===== src/rtl/comp_mult_acc.sv =====
// rtl/comp_mult_acc.sv - complex multiply-accumulate stage: sums {xr,yr} beats per frame.
// Optional build macro COMP_MULT_ACC_SAT_EN selects saturating accumulation instead of wrap.
module comp_mult_acc #(
    parameter int DWIDTH  = 8,
    parameter int ACC_LEN = 4,
    parameter int OWIDTH  = 20
) (
    input  logic                               clk,
    input  logic                               sw_rst,
    input  logic                               in_val,
    output logic                               in_rdy,
    input  logic [4*(DWIDTH+1)-1:0]            in_data,
    input  logic                               in_last,
    output logic                               out_val,
    input  logic                               out_rdy,
    output logic [2*OWIDTH-1:0]                out_data,
    output logic [$clog2(ACC_LEN+1)-1:0]       out_cnt,
    output logic                               out_ovf
);

    localparam int IW = 2*(DWIDTH+1);
    localparam int SW = OWIDTH+1;
    localparam int CW = $clog2(ACC_LEN+1);

    typedef enum logic {ST_ACC, ST_OUT} state_t;

    state_t                    r_state;
    logic                      r_in_rdy;
    logic                      r_out_val;
    logic signed [OWIDTH-1:0]  r_xacc;
    logic signed [OWIDTH-1:0]  r_yacc;
    logic [CW-1:0]             r_cnt;
    logic                      r_ovf;
    logic [OWIDTH-1:0]         r_xs;
    logic [OWIDTH-1:0]         r_ys;
    logic [CW-1:0]             r_out_cnt;
    logic                      r_out_ovf;

    logic signed [IW-1:0]      w_xr;
    logic signed [IW-1:0]      w_yr;
    logic signed [SW-1:0]      w_xsum;
    logic signed [SW-1:0]      w_ysum;
    logic                      w_xovf;
    logic                      w_yovf;
    logic                      w_ovf_next;
    logic [OWIDTH-1:0]         w_xnext;
    logic [OWIDTH-1:0]         w_ynext;
    logic                      w_accept;
    logic                      w_final;
    logic [CW-1:0]             w_cnt_next;

    // An (OWIDTH+1)-bit sum whose top two bits disagree no longer fits OWIDTH bits.
    function automatic logic [OWIDTH-1:0] fold(input logic [SW-1:0] s);
`ifdef COMP_MULT_ACC_SAT_EN
        if (s[SW-1] != s[SW-2])
            fold = s[SW-1] ? {1'b1, {(OWIDTH-1){1'b0}}} : {1'b0, {(OWIDTH-1){1'b1}}};
        else
            fold = s[OWIDTH-1:0];
`else
        fold = s[OWIDTH-1:0];
`endif
    endfunction

    assign w_xr       = in_data[2*IW-1:IW];
    assign w_yr       = in_data[IW-1:0];
    assign w_xsum     = SW'(r_xacc) + SW'(w_xr);
    assign w_ysum     = SW'(r_yacc) + SW'(w_yr);
    assign w_xovf     = w_xsum[SW-1] ^ w_xsum[SW-2];
    assign w_yovf     = w_ysum[SW-1] ^ w_ysum[SW-2];
    assign w_ovf_next = r_ovf | w_xovf | w_yovf;
    assign w_xnext    = fold(w_xsum);
    assign w_ynext    = fold(w_ysum);
    assign w_accept   = in_val & r_in_rdy;
    assign w_final    = in_last | (r_cnt == CW'(ACC_LEN-1));
    assign w_cnt_next = r_cnt + CW'(1);

    always_ff @(posedge clk) begin
        if (sw_rst) begin
            r_state   <= ST_ACC;
            r_in_rdy  <= 1'b1;
            r_out_val <= 1'b0;
            r_xacc    <= '0;
            r_yacc    <= '0;
            r_cnt     <= '0;
            r_ovf     <= 1'b0;
            r_xs      <= '0;
            r_ys      <= '0;
            r_out_cnt <= '0;
            r_out_ovf <= 1'b0;
        end else begin
            case (r_state)
                ST_ACC: begin
                    if (w_accept) begin
                        r_xacc <= w_xnext;
                        r_yacc <= w_ynext;
                        r_cnt  <= w_cnt_next;
                        r_ovf  <= w_ovf_next;
                        if (w_final) begin
                            r_state   <= ST_OUT;
                            r_in_rdy  <= 1'b0;
                            r_out_val <= 1'b1;
                            r_xs      <= w_xnext;
                            r_ys      <= w_ynext;
                            r_out_cnt <= w_cnt_next;
                            r_out_ovf <= w_ovf_next;
                        end
                    end
                end
                ST_OUT: begin
                    // Clearing here gives the one-cycle bubble before the next frame.
                    if (out_rdy) begin
                        r_state   <= ST_ACC;
                        r_in_rdy  <= 1'b1;
                        r_out_val <= 1'b0;
                        r_xacc    <= '0;
                        r_yacc    <= '0;
                        r_cnt     <= '0;
                        r_ovf     <= 1'b0;
                    end
                end
                default: begin
                    r_state  <= ST_ACC;
                    r_in_rdy <= 1'b1;
                end
            endcase
        end
    end

    assign in_rdy   = r_in_rdy;
    assign out_val  = r_out_val;
    assign out_data = {r_xs, r_ys};
    assign out_cnt  = r_out_cnt;
    assign out_ovf  = r_out_ovf;

endmodule


===== config.mk =====
export PLATFORM = ihp-sg13g2
export DESIGN_NAME = comp_mult_acc
export DESIGN_NICKNAME = d
export VERILOG_FILES = /design/src/rtl/comp_mult_acc.sv
export SDC_FILE = /design/constraint.sdc
export NUM_CORES = 1
export LEC_CHECK = 0
export ABC_AREA = 1
export BUFFER_PORTS_ARGS = -buffer_cell sg13g2_buf_2
export CAP_MARGIN = 20
export CELL_PAD_IN_SITES_DETAIL_PLACEMENT = 1
export CELL_PAD_IN_SITES_GLOBAL_PLACEMENT = 2
export CORE_ASPECT_RATIO = 2
export CORE_MARGIN = 25
export CORE_UTILIZATION = 37
export CTS_CLUSTER_SIZE = 6
export DETAILED_ROUTE_END_ITERATION = 8
export PLACE_DENSITY_LB_ADDON = 0.1
export SYNTH_ARGS = -nofsm -noshare
export SYNTH_HDL_FRONTEND = slang
export SYNTH_SLANG_ARGS = --single-unit

===== constraint.sdc =====
create_clock -name clk -period 2.2 [get_ports clk]
set_input_delay 0.11 -clock clk [delete_from_list [all_inputs] [get_ports clk]]
set_output_delay 0.11 -clock clk [all_outputs]
set_load 0.01 [all_outputs]

After elaboration in Yosys (flattened, before gate mapping). Index checks and enable logic that the tools add are counted.

Output and inout port bits: 46. Bits in registers: 91. Memories: 0. ROM bits: 0. Bits of input ports: 41. Bits in latches: 0. Memory bits (writable): 0.

$lt $le $gt $ge: 0. Shifts and indexed selects: 0. Mux-type cells: 22. Div/mod/pow operators: 0. Add/subtract/negate cells: 3. Reductions and logical operators: 3. Multipliers: 0. Equal/unequal tests: 4. Bitwise logic cells: 7.

Operators with widths (count): $pmux 20 s2 (2); $mux 20 (3); $add 20x18->21 (2); $mux 1 (10); $pmux 1 s2 (4); $mux 3 (2); $ne 2x2->1 const B (3); $pmux 3 s2 (1); $reduce_and 3->1 (2); $add 3x1->3 const B (1); $eq 3x2->1 const B (1); $or 1x1->1 (3); $reduce_and 2->1 (1); $xor 1x1->1 (2); $and 1x1->1 (1); $not 1->1 (1).

Logic depth before layout (Yosys ltp). Gate-level depths: netlist of the first run.

Depth in word-level cells: 6. Depth in mapped cells: 29. Depth with buffers taken out: 29.

Worst setup path before layout of the first run. OpenSTA, ideal clock, no wires.

Path type: reg2reg. Start point: register r_yacc[0]. End point: register r_ovf. Data arrival time: 1.632 ns. Data required time: 2.073 ns. Stages on the path, launching flop included: 28. Buffers on the path: 0. Path slack: 0.441 ns. Library setup time: 0.127 ns. Path through: dfrbpq_1 > nand2_2 > o21ai_1 > nand2_2 > nand2_2 > nand2_2 > nand2_2 > nand2_2 > nand2_2 > nand2_2 > nand2_2 > nand3_1 > nand2_1 > nand2_2 > nand2_2 > nand2_1 > nand2_2 > nand2_2 > nand2_2 > nand2_1 > nand2_2 > nand2_2 > nand2_2 > nand2_2 > a21oi_1 > nand2_2 > nand2_2 > a21oi_2.

Longest elaborated chain between the ends: 5.

RTL lines: start: declaration (RTL line 31) `logic signed [OWIDTH-1:0] r_yacc;`; start signal: assignment (RTL line 95) `r_yacc <= w_ynext;`; $add 20x18->21 (RTL line 67) `assign w_ysum = SW'(r_yacc) + SW'(w_yr);`; $xor 1x1->1 (RTL line 69) `assign w_yovf = w_ysum[SW-1] ^ w_ysum[SW-2];`; $or 1x1->1 (RTL line 70) `assign w_ovf_next = r_ovf | w_xovf | w_yovf;`; $mux 1 (RTL line 93) `if (w_accept) begin`; $pmux 1 s2 (RTL line 91) `case (r_state)`; end signal: assignment (RTL line 97) `r_ovf <= w_ovf_next;`; end: declaration (RTL line 33) `logic r_ovf;`.

Every way passes these cells. The select of a mux whose other input is x is not followed. A chain may end at the register's enable or synchronous reset.

Worst setup path after layout of the first run.
Start point: register r_yacc[0]. End point: register r_yacc[16].

Longest elaborated chain between the ends: 3.

RTL lines (RTL line): $add 20x18->21 (67); $mux 20 (93); $pmux 20 s2 (91).

Every way passes these cells. The select of a mux whose other input is x is not followed.

==> impl_results.md, run 1 <==
- Status: complete, but fails checks
- Failing checks: fanout limit
- I/O pins: 87
- Worst Path Required: ~2.4 ns
- Critical-path maximum fanout: 3
- Critical Path Source Type: flop
- Pins over their fanout limit: 1
- Share of cells above drive strength 1: between 10% and 20%
- First-pass GRT wire length: 33590 um
- Cell count after synthesis: 685
- Yosys reg bits: 91
- Pre-CTS setup slack: around 0.085 ns
- Power per cell area: roughly 400 nW/um^2
- Max Slew Vio Count: 0
- Rows: 60
- TritonCTS buffer count: 17
- RSZ-0062 raised after global routing: true
- Die area: about 46000 sq um
- # H-tree levels: 4
- Critical path type: reg -> reg
- Tap cell count: 0
- Hpwl dp: ~18000 um
- Vias/cell: a little over 5
- Die Width: 164.2 um
- Clock-pin slew on the worst setup and hold paths: ~0.030 ns
- GRT overflow: 0
- Root Buffer: buf_8
- Sequential share of the synthesized area: a little under half
- Clock Latency Late Sink: 0.30 ns
- Placed cell area: between 10000 and 15000 sq um
- Wire length per cell: approximately 24 um
- Max Cap Violations: 0
- PortBufs: 86
- Mapped cell area: 9653 sq um
- Static leakage: between 800 and 900 nW
- Diode count: 0
- Gpl congestion: between 0.5 and 0.6
- DRC viols: 0
- Worst EP arrival: roughly 2.2 ns
- Final Cell Area: ~12000 sq um
- Peak supply drop: 7.904 mV
- Fin nets: around 940
- Final WL: approximately 22000 um
- Synth Area per Inst: between 10 and 15 sq um
- Synth unique cells: 24
- Antenna violations before repair: 0
- Routed Antenna Nets: 0
- Final setup viols: 0
- Worst Clk Skew: 0.006881 ns
- Fin. Hold Viols: 0
- Most common cell after layout, fill and taps aside: nand2_1
- DR iter-0 viols: 180
- Commonest non-fill, non-tap cells in the layout: nand2_1 (148), a21oi_1 (97), tiehi (91)
- Synthesis Warnings: 1
- CTS sink count: 91
- Slew HR: 81.40%
- Largest net degree at the start of global routing: 17
- DR pass1 iterations: 4
- Via Count: 4632
- Placed cell count: about 880
- Core ar.: approximately 26000 sq um
- CTS tree: built
- Worst Tran Pin Value: 0.4665 ns
- Min Tclk post-route: roughly 2.1 ns
- CP Capture Type: flop
- Area Growth Syn to Fin: 24.85%
- F_max: between 0.4 and 0.5 GHz
- Clock Tree Buf Depth: 2
- Fin Setup TNS: 0 ns
- Vias in the first global route: 5053
- Initial Util: between 30% and 40%
- Fin worst setup slack: around 0.14 ns
- Post-route insts no fill: roughly 900
- Die H: 278.4 um
- Fillcell total: 1903
- Worst Hold Class: in -> reg
- Final period utilization: ~94%
- Total GRT Usage: under 10%
cells in the mapped netlist:
cell type	number	area [sq um]
inv_1	58	315.7
nor2b_1	7	63.50
a21o_1	1	12.70
dfrbpq_1	91	4458
xnor2_1	17	246.8
and2_1	1	9.072
nand2_1	150	1089
nand3_1	11	99.79
inv_2	3	21.77
buf_1	28	203.2
nor2_1	39	283.0
xor2_1	33	479.0
nand2_2	46	500.8
nand2b_2	5	72.58
nand2b_1	19	172.4
nor3_1	1	9.072
a21oi_2	2	29.03
nand3b_1	2	25.40
nor2b_2	2	25.40
tiehi	1	7.258
nor2_2	3	32.66
or2_1	14	127.0
o21ai_1	53	480.8
a21oi_1	98	889.1
critical path: stages, from the launching register on:
cell	delay, ns
dfrbpq_2	0.20
nand2_2	0.05
o21ai_1	0.15
nand2_2	0.08
nand2_2	0.05
nand2_2	0.05
nand2_2	0.05
nand2_2	0.05
nand2_2	0.05
nand2_2	0.05
nand2_2	0.04
nand2_2	0.06
nor2b_2	0.06
nor2b_2	0.04
o21ai_1	0.16
nand3_1	0.13
nand3_1	0.09
nand2_2	0.07
nand2b_2	0.05
nand3_1	0.12
nand2b_2	0.07
nand3b_1	0.13
nand3_1	0.09
a21oi_2	0.06
routing by layer:
metal / vias to the layer above / wire length [um] / GRT usage [%]
Metal4: 4 / 148 / 0.04943
Metal1: 2588 / - / -
Metal3: 38 / 8329 / 9.234
Metal2: 2002 / 13050 / 17.94
Metal5: - / 12 / 0
timing repair:
item                                   4_1_cts  5_1_grt
hold buffers                                 1        0
setup buffers                                0        6
gates resized for setup                      0        8
setup endpoints to repair                    0       14
endpoints found under the hold margin        3        0
report_power, final:
group,total [W],switching (W),internal (W)
logic,0.000789,0.000468,0.000320
registers,0.00253,0.0000739,0.00245
clock network,0.00163,0.000535,0.00109
total,0.00494,0.00108,0.00387
final timing paths:
kind | start | end | slack [ns] | depth (start not counted)
setup / recovery | r_yacc[0]$_SDFFE_PP0P_ | r_yacc[16]$_SDFFE_PP0P_ | 0.14 | 23
hold / removal | out_rdy | r_state$_SDFF_PP0_ | 0.03 | 3
setup reg to reg | r_yacc[0]$_SDFFE_PP0P_ | r_yacc[16]$_SDFFE_PP0P_ | 0.14 | 23
hold reg to reg | r_ys[0]$_SDFFE_PP0P_ | r_ys[0]$_SDFFE_PP0P_ | 0.29 | 2
sequential cells by signal, indices dropped and copies added, names as in the netlist, 3 cells and up:
name / flops
r_xacc: 20
r_xs: 20
r_yacc: 20
r_ys: 20
out_cnt: 3
r_cnt: 3
stage by stage:
stage / total power (W) / hold WS, ns / util [%]
final: 0.004944 / 0.03434 / 46.71
after global routing: 0.005169 / 0.02138 / 46.71
after CTS: 0.004995 / 0.01161 / 46.45
after detailed placement: 0.003334 / 0.2841 / 43.38
after global placement: 0.003311 / 0.2788 / 43.38
after floorplan: 0.003067 / 0.2498 / -
final cells by class:
cell class                      count  area, sq um  share of cell area [%]
Clock inverter                      5        27.22                  0.2258
Inverter                           61        337.5                   2.800
Multi-Input combinational cell    504         4663                   38.69
Timing Repair Buffer              135         1149                   9.530
Tie cell                           91        660.4                   5.480
Sequential cell                    91         4465                   37.05
Clock buffer                       17        749.3                   6.218
kinds of logic (layout without fill, tap and decap cells):
| kind of cell | after synthesis | after routing | synth area share (%) |
|---|---|---|---|
| other cells | 1 | 91 | 0.07519 |
| flops | 91 | 91 | 46.18 |
| simple gates | 300 | 300 | 26.00 |
| buf+inv | 89 | 218 | 5.602 |
| xor+xnor | 50 | 50 | 7.519 |
| compound gates | 154 | 154 | 14.62 |
(Power assumes the default switching activity.)
==> inputs of run 2 (changes only) <==
--- a/config.mk
+++ b/config.mk
@@ -13,9 +13,9 @@
 export CORE_ASPECT_RATIO = 2
 export CORE_MARGIN = 25
 export CORE_UTILIZATION = 37
-export CTS_CLUSTER_SIZE = 6
+export CTS_CLUSTER_SIZE = 4
 export DETAILED_ROUTE_END_ITERATION = 8
-export PLACE_DENSITY_LB_ADDON = 0.1
+export PLACE_DENSITY_LB_ADDON = 0.05
 export SYNTH_ARGS = -nofsm -noshare
 export SYNTH_HDL_FRONTEND = slang
 export SYNTH_SLANG_ARGS = --single-unit
==> run 2 against run 1 <==
- the flow still finishes with violations (fanout limit)
- worst setup slack improved by 0.075 ns
- register-to-register slack improved by 0.08 ns
- design area decreased by 0.30%
- first-iteration DRC count decreased by 36%
- flip-flop and latch count unchanged
- total power decreased by 0.51%
- utilization decreased by 0.14 points
- fmax increased by 3.8%
- clock power about the same
==> impl_results.md, run 2 (synthesis gave the netlist of run 1 again) <==
- Commonest non-fill, non-tap cells in the layout: nand2_1 (148), a21oi_1 (98), tiehi (91)
- Worst EP arrival: 2.15 ns (-0.08 ns)
- Worst Path Required: 2.37 ns (about the same)
- Initial Util: 37.41% (unchanged)
- Slew HR: 87.63% (+6.2 points)
- Max Slew Vio Count: 0 (unchanged)
- R2R Setup Slk: 0.22 ns (+0.08 ns)
- Worst Tran Pin Value: 0.3102 ns (-0.1563 ns)
- Gpl congestion: 0.5226 (-0.83%)
- Fin. Hold Viols: 0 (unchanged)
- Logic pwr share: 15.8% (about the same)
- Clock Tree Buf Depth: 2 (unchanged)
- CP peak stage delay: 0.20 ns (about the same)
- I/O pins: 87 (unchanged)
- Most common cell after layout, fill and taps aside: nand2_1
- CP Capture Type: flop
- Sequential share of power: 51.3% (+0.2 points)
- Vias in the first global route: 4941 (-2.2%)
- Crit-path leading delay family: simple AND/OR/NAND/NOR gates
- First-pass GRT wire length: 33030 um (-1.7%)
- Routed length on Metal2: 12570 um (-3.6%)
- Most frequent CP cell: nand2_2
- Critical path type: reg -> reg
- TritonCTS buffer count: 17 (unchanged)
- Fin Hold WS: 0.04864 ns (+0.01430 ns)
- Diode count: 0 (unchanged)
- Slowest-stage cell, CP: dfrbpq_2
- Pins over their fanout limit: 1 (unchanged)
- CTS sink count: 91 (unchanged)
- Routed Antenna Nets: 0 (unchanged)
- Psw: 0.001055 W (-2.0%)
- Internal power: 0.003863 W (about the same)
- Share of cells above drive strength 1: 18.76% (-0.49 points)
- Static leakage: 834.2 nW (+0.30%)
- Power per cell area: 409.4 nW/um^2 (-0.21%)
- Critical Path Source Type: flop
- Die H: 278.4 um (unchanged)
- Min Tclk post-route: 1.984 ns (-0.07533 ns)
- Fillcell total: 1884 (-1.0%)
- Worst Hold Path EP: r_state$_SDFF_PP0_
- Clock Latency Late Sink: 0.30 ns (about the same)
- Total GRT Usage: 6.467% (-0.11 points)
- Tap cell count: 0 (unchanged)
- Wire length per cell: 23.50 um (-1.4%)
- DR pass1 iterations: 4 (unchanged)
- R2r endpoint: r_yacc[16]$_SDFFE_PP0P_
- Fin nets: 939 (-0.32%)
- CTS tree: built
- Fin Setup TNS: 0 ns (unchanged)
- CP Cell Sequence: nand2_2 -> o21ai_1 -> nand2_2 -> nand2_2 -> nand2_2 -> nand2_2 -> nand2_2 -> nand2_2 -> nand2_2 -> nand2_2 -> nand2_2 -> nor2b_2 -> nor2b_2 -> o21ai_1 -> nand3_1 -> nand3_1 -> nand2_2 -> nand2b_2 -> nand3_1 -> nand2b_2 -> nand2_2 -> nand2_2 -> nand3_1 -> a21oi_2
- Switching power share of the total: 21.45% (-0.32 points)
- Wire length on Metal3: 8467 um (+1.7%)
- Vias/cell: 5.093 (-0.60%)
- Crit path buffers/inverters: 0 (unchanged)
- Peak supply drop: 4.759 mV (-40%)
- Final core utilization: 46.57% (-0.14 points)
- Rows: 60 (unchanged)
- DRC viols: 0 (unchanged)
- Critical-path maximum fanout: 3 (unchanged)
- Largest net degree at the start of global routing: 17 (unchanged)
- Clock share of power: 33.0% (about the same)
- Hpwl dp: 17700 um (-0.45%)
- Via Count: 4589 (-0.93%)
- Root Buffer: buf_8
- Final WL: 21180 um (-1.7%)
- Area of the multi-input gates: 4654 sq um (-0.19%)
- Failing checks: fanout limit
- Final period utilization: 90.17% (-3.4 points)
- Die Width: 164.2 um (unchanged)
- RSZ-0062 raised after global routing: false
- DR WL Metal4: 136 um (-8.1%)
- Worst Hold Class: in -> reg
- Placed cell count: 874 (-0.11%)
- Die area: 45720 sq um (unchanged)
- Register area: 4460 sq um (-0.12%)
- Tot Pwr: 0.004919 W (-0.51%)
- Worst Clk Skew: 0.004664 ns (-0.002218 ns)
- Beginning of the worst hold path: out_rdy
- GRT overflow: 0 (unchanged)
- Clock-pin slew on the worst setup and hold paths: 0.03 ns (about the same)
- F_max: 0.5041 GHz (+3.8%)
- R2R Path Start: r_yacc[0]$_SDFFE_PP0P_
- Worst R2R Path Depth: 24 (+4.3%)
- Status: complete, but fails checks
- Post-route insts no fill: 901 (-0.33%)
- Area Growth Syn to Fin: 24.47%
- # H-tree levels: 4 (unchanged)
- Antenna violations before repair: 0 (unchanged)
- Hold path depth: 3 (unchanged)
- Final setup viols: 0 (unchanged)
- Max Cap Violations: 0 (unchanged)
- DR iter-0 viols: 116 (-36%)
- PortBufs: 86 (unchanged)
- Core ar.: 25800 sq um (unchanged)
[run 2: cell types whose count changed in the layout (fill, tap and decap cells not counted)]
cell      previous run  this run
a21oi_1             97        98
nor2_1              38        39
nor2_2               4         3
a21oi_2              3         2
dfrbpq_1            87        90
buf_1               46        43
dfrbpq_2             4         1
[run 2: how the worst max path moves through the flow]
stage,slack [ns],cells after the start,end,startpoint
3_3_place_gp,0.17,24,r_yacc[16]$_SDFFE_PP0P_,r_yacc[0]$_SDFFE_PP0P_
3_5_place_dp,0.14,24,r_yacc[16]$_SDFFE_PP0P_,r_yacc[0]$_SDFFE_PP0P_
5_1_grt,0.02,23,r_xacc[16]$_SDFFE_PP0P_,r_xacc[0]$_SDFFE_PP0P_
2_1_floorplan,0.44,27,r_ovf$_SDFFE_PP0P_,r_yacc[0]$_SDFFE_PP0P_
6_report,0.22,24,r_yacc[16]$_SDFFE_PP0P_,r_yacc[0]$_SDFFE_PP0P_
4_1_cts,0.14,24,r_yacc[16]$_SDFFE_PP0P_,r_yacc[0]$_SDFFE_PP0P_
[run 2: layer usage]
layer | up-vias | part of all wire [%] | track usage [%]
Metal1 | 2583 | - | -
Metal5 | - | 0 | 0
Metal4 | 0 | 0.64 | 0
Metal2 | 1982 | 59 | 17.78
Metal3 | 24 | 40 | 8.993
[run 2: cell type report]
cell class                      count  share of cell area [%]
Clock buffer                       17                   6.237
Clock inverter                      5                  0.2265
Inverter                           61                   2.809
Multi-Input combinational cell    504                   38.73
Sequential cell                    91                   37.12
Tie cell                           91                   5.497
Timing Repair Buffer              132                   9.378
[run 2: per-stage QoR]
step                      setup slack (ns)  instance area, sq um
after floorplan                     0.4413                 10310
after global placement              0.1711                 11180
after detailed placement            0.1433                 11180
after CTS                           0.1353                 11980
after global routing               0.01952                 12020
final                               0.2162                 12020
[run 2: timing repair]
action	in CTS	in global routing
endpoints found under the hold margin	2	0
hold buffers	1	0
setup buffers	0	4
gates resized for setup	0	3
setup endpoints to repair	0	8
[run 2: tightest hold or removal path, stage by stage]
cell	delay, ns
buf_2	0.06
nand2b_1	0.07
a21oi_1	0.06
[run 2: power by group through the flow]
stage | registers [W] | logic, W | clock network (W)
CTS | 0.00252 | 0.000785 | 0.00167
global placement | 0.00254 | 0.000763 | 0
floorplan | 0.00254 | 0.000529 | 0
finish | 0.00252 | 0.000775 | 0.00162
global route | 0.00254 | 0.000881 | 0.00173
detailed placement | 0.00254 | 0.000779 | 0
==> inputs of run 3 (changes only) <==
--- a/config.mk
+++ b/config.mk
@@ -5,14 +5,13 @@
 export SDC_FILE = /design/constraint.sdc
 export NUM_CORES = 1
 export LEC_CHECK = 0
-export ABC_AREA = 1
 export BUFFER_PORTS_ARGS = -buffer_cell sg13g2_buf_2
 export CAP_MARGIN = 20
 export CELL_PAD_IN_SITES_DETAIL_PLACEMENT = 1
 export CELL_PAD_IN_SITES_GLOBAL_PLACEMENT = 2
 export CORE_ASPECT_RATIO = 2
 export CORE_MARGIN = 25
-export CORE_UTILIZATION = 37
+export CORE_UTILIZATION = 38
 export CTS_CLUSTER_SIZE = 4
 export DETAILED_ROUTE_END_ITERATION = 8
 export PLACE_DENSITY_LB_ADDON = 0.05
==> run 3 against run 2 <==
- the flow still finishes with violations (fanout limit)
- non-clock buffer count up 59
- wire length grew 29%
- combinational power rose by 8.3%
- worst setup slack lost 0.19 ns
- register-to-register slack got worse by 0.19 ns
- design area is 12% higher
==> impl_results.md, run 3 <==
- Fin worst setup slack: 0.02690 ns (-0.1893 ns)
- Top cell type's share of synthesized area: 40.90% (-5.3 points)
- TritonCTS buffer count: 17 (unchanged)
- Psw: 0.001137 W (+7.8%)
- Vias/cell: 5.804 (+14%)
- DRC viols: 0 (unchanged)
- Tot Pwr: 0.005008 W (+1.8%)
- Fin. Hold Viols: 0 (unchanged)
- Wire length per cell: 27.17 um (+16%)
- Failing checks: fanout limit
- Total GRT Usage: 7.309% (+0.84 points)
- Critical Path Source Type: flop
- Synthesis Warnings: 1 (unchanged)
- Die H: 289.5 um (+4.0%)
- CP peak stage delay: 0.21 ns (about the same)
- PortBufs: 86 (unchanged)
- First-pass GRT wire length: 40380 um (+22%)
- RSZ-0062 raised after global routing: true
- Core ar.: 27900 sq um (+8.1%)
- Routed length on Metal2: 16550 um (+32%)
- Most common cell after layout, fill and taps aside: nor2_1
- Yosys reg bits: 91 (unchanged)
- Critical-path maximum fanout: 6 (+3)
- Initial Util: 39.07% (+1.7 points)
- Logic pwr share: 16.8% (+1.0 points)
- Largest net degree at the start of global routing: 17 (unchanged)
- DR iter-0 viols: 247 (+110%)
- Clock Tree Buf Depth: 2 (unchanged)
- Worst Clk Skew: 0.005576 ns (+0.0009119 ns)
- Max Slew Vio Count: 0 (unchanged)
- Fin Setup TNS: 0 ns (unchanged)
- Vias in the first global route: 5840 (+18%)
- Clock Latency Late Sink: 0.30 ns (about the same)
- Internal power: 0.003869 W (+0.17%)
- Wire length on Metal3: 10150 um (+20%)
- Die area: 49150 sq um (+7.5%)
- Crit-path leading delay family: buffers and inverters
- Slew HR: 79.67% (-8.0 points)
- Fin nets: 1040 (+11%)
- Pre-CTS setup slack: -0.08171 ns (-0.2251 ns)
- Share of cells above drive strength 1: 13.67% (-5.1 points)
- Status: complete, but fails checks
- Peak supply drop: 19.13 mV (+300%)
- DR WL Metal4: 522 um (+280%)
- Max layer used: Metal4
- Most frequent CP cell: buf_1
- Via Count: 5816 (+27%)
- Antenna violations before repair: 0 (unchanged)
- Power per cell area: 370.9 nW/um^2 (-9.4%)
- Most common cell in the netlist: nor2_1
- Clock share of power: 33.1% (about the same)
- Mapped cell area: 10900 sq um (+13%)
- Synth Area per Inst: 14.27 sq um (+1.3%)
- Cell count after synthesis: 764 (+12%)
- Pins over their fanout limit: 1 (unchanged)
- CTS sink count: 91 (unchanged)
- Rows: 62 (+3.3%)
- Sequential share of power: 50.1% (-1.2 points)
- CP Cell Sequence: or2_1 -> buf_1 -> buf_1 -> buf_1 -> buf_1 -> buf_1 -> buf_1 -> buf_1 -> buf_1 -> buf_1 -> buf_1 -> buf_1 -> buf_1 -> buf_1 -> buf_1 -> buf_1 -> buf_1 -> a21o_1 -> xnor2_1 -> a21o_1 -> a21oi_1 -> nor2_1
- Area Growth Syn to Fin: 23.87%
- Final setup viols: 0 (unchanged)
- Hpwl dp: 21180 um (+20%)
- F_max: 0.4602 GHz (-8.7%)
- Area contributors post-synth: dfrbpq_1 (41%), xnor2_1 (7.2%), nor2_1 (7.0%), a21oi_1 (6.2%), o21ai_1 (5.3%)
- Worst Path Required: 2.37 ns (about the same)
- Synth unique cells: 35 (+46%)
- Switching power share of the total: 22.71% (+1.3 points)
- Crit path buffers/inverters: 16 (+16)
- Tap cell count: 0 (unchanged)
- Clock-pin slew on the worst setup and hold paths: 0.03 ns (about the same)
- Final WL: 27230 um (+29%)
- Critical path type: reg -> reg
- GRT overflow: 0 (unchanged)
- Root Buffer: buf_8
- Synth area leader: dfrbpq_1
- I/O pins: 87 (unchanged)
- Static leakage: 871.4 nW (+4.5%)
- Worst Hold Class: in -> reg
- Main synth FF type: dfrbpq_1
- Sequential share of the synthesized area: 40.90% (-5.3 points)
- Min Tclk post-route: 2.173 ns (+0.1893 ns)
- Worst Tran Pin Value: 0.5097 ns (+0.1995 ns)
- CP Capture Type: flop
- Worst EP arrival: 2.35 ns (+0.20 ns)
- Post-synth top cells: nor2_1 (105), dfrbpq_1 (91), a21oi_1 (74), nand2_1 (67), o21ai_1 (64)
- Fin Hold WS: 0.09637 ns (+0.04773 ns)
- Final period utilization: 98.78% (+8.6 points)
- Die Width: 169.8 um (+3.4%)
- Max Cap Violations: 0 (unchanged)
- Routed Antenna Nets: 0 (unchanged)
- DR pass1 iterations: 4 (unchanged)
- Commonest non-fill, non-tap cells in the layout: nor2_1 (104), buf_1 (94), tiehi (91)
- Diode count: 0 (unchanged)
- Slowest-stage cell, CP: dfrbpq_2
- Gpl congestion: 0.5053 (-3.3%)
- # H-tree levels: 4 (unchanged)
- CTS tree: built
run 3: cell count changes in the layout (fill, tap and decap cells not counted), sizes merged, moves of 16 or more:
cell / previous run / this run
nand2: 196 / 68
a21oi: 100 / 76
buf: 148 / 206
xnor2: 17 / 54
a22oi: 0 / 21
nand2b: 24 / 8
a21o: 1 / 31
nor3: 1 / 39
nor2: 42 / 106
inv: 66 / 30
run 3: path summary, 6_finish.rpt:
path	from	to	slack (ns)	cells past startpoint
max	r_xacc[1]$_SDFFE_PP0P_	r_xacc[2]$_SDFFE_PP0P_	0.03	22
min	in_data[18]	r_xacc[0]$_SDFFE_PP0P_	0.1	4
max reg2reg	r_xacc[1]$_SDFFE_PP0P_	r_xacc[2]$_SDFFE_PP0P_	0.03	22
min reg2reg	r_xs[8]$_SDFFE_PP0P_	r_xs[8]$_SDFFE_PP0P_	0.29	2
run 3: timing repair:
item	4_1_cts	5_1_grt
hold buffers	2	0
gates resized for setup	3	16
setup endpoints to repair	15	27
endpoints found under the hold margin	4	0
setup buffers	3	41
pin swaps	2	25
run 3: cell families (layout without fill, tap and decap cells):
group,after synthesis,after routing,synth area share [%]
muxes,5,5,0.8656
buffers and inverters,90,238,6.309
and+or+nand+nor,298,298,22.82
other,1,91,0.06658
AOI/OAI and AO/OA,206,206,19.32
xor gates and xnor gates,73,73,9.721
DFF,91,91,40.90
run 3: power by group through the flow:
stage,Clock (W),Sequential [W],Combinational [W]
5_1_grt,0.00176,0.00252,0.000942
6_report,0.00166,0.00251,0.000839
2_1_floorplan,0,0.00250,0.000562
4_1_cts,0.00169,0.00251,0.000801
3_3_place_gp,0,0.00252,0.000767
3_5_place_dp,0,0.00253,0.000786
run 3: final cells by class:
| cell class | count | area (sq um) |
|---|---|---|
| Clock buffer | 17 | 749.3 |
| Sequential cell | 91 | 4467 |
| Clock inverter | 5 | 27.22 |
| Timing Repair Buffer | 191 | 1631 |
| Fill cell | 2031 | 14400 |
| Multi-Input combinational cell | 582 | 5831 |
| Inverter | 25 | 136.1 |
| Tie cell | 91 | 660.4 |
run 3: worst min-delay path, stage by stage:
cell	delay, ns
buf_2	0.07
o21ai_1	0.07
a22oi_1	0.07
nor2_1	0.04
run 3: routing by layer:
metal   vias to the layer above  global-route usage, %
Metal2                     2669                  20.49
Metal1                     3065                      -
Metal5                        -                      0
Metal3                       82                  9.842
Metal4                        0                      0
run 3: stage by stage:
stage / cell area, sq um / utilization, % / cells
floorplan: 11550 / - / 854
global placement: 12250 / 43.92 / 934
detailed placement: 12250 / 43.92 / 934
CTS: 13130 / 47.05 / 961
global route: 13500 / 48.40 / 1002
finish: 13500 / 48.40 / 1002
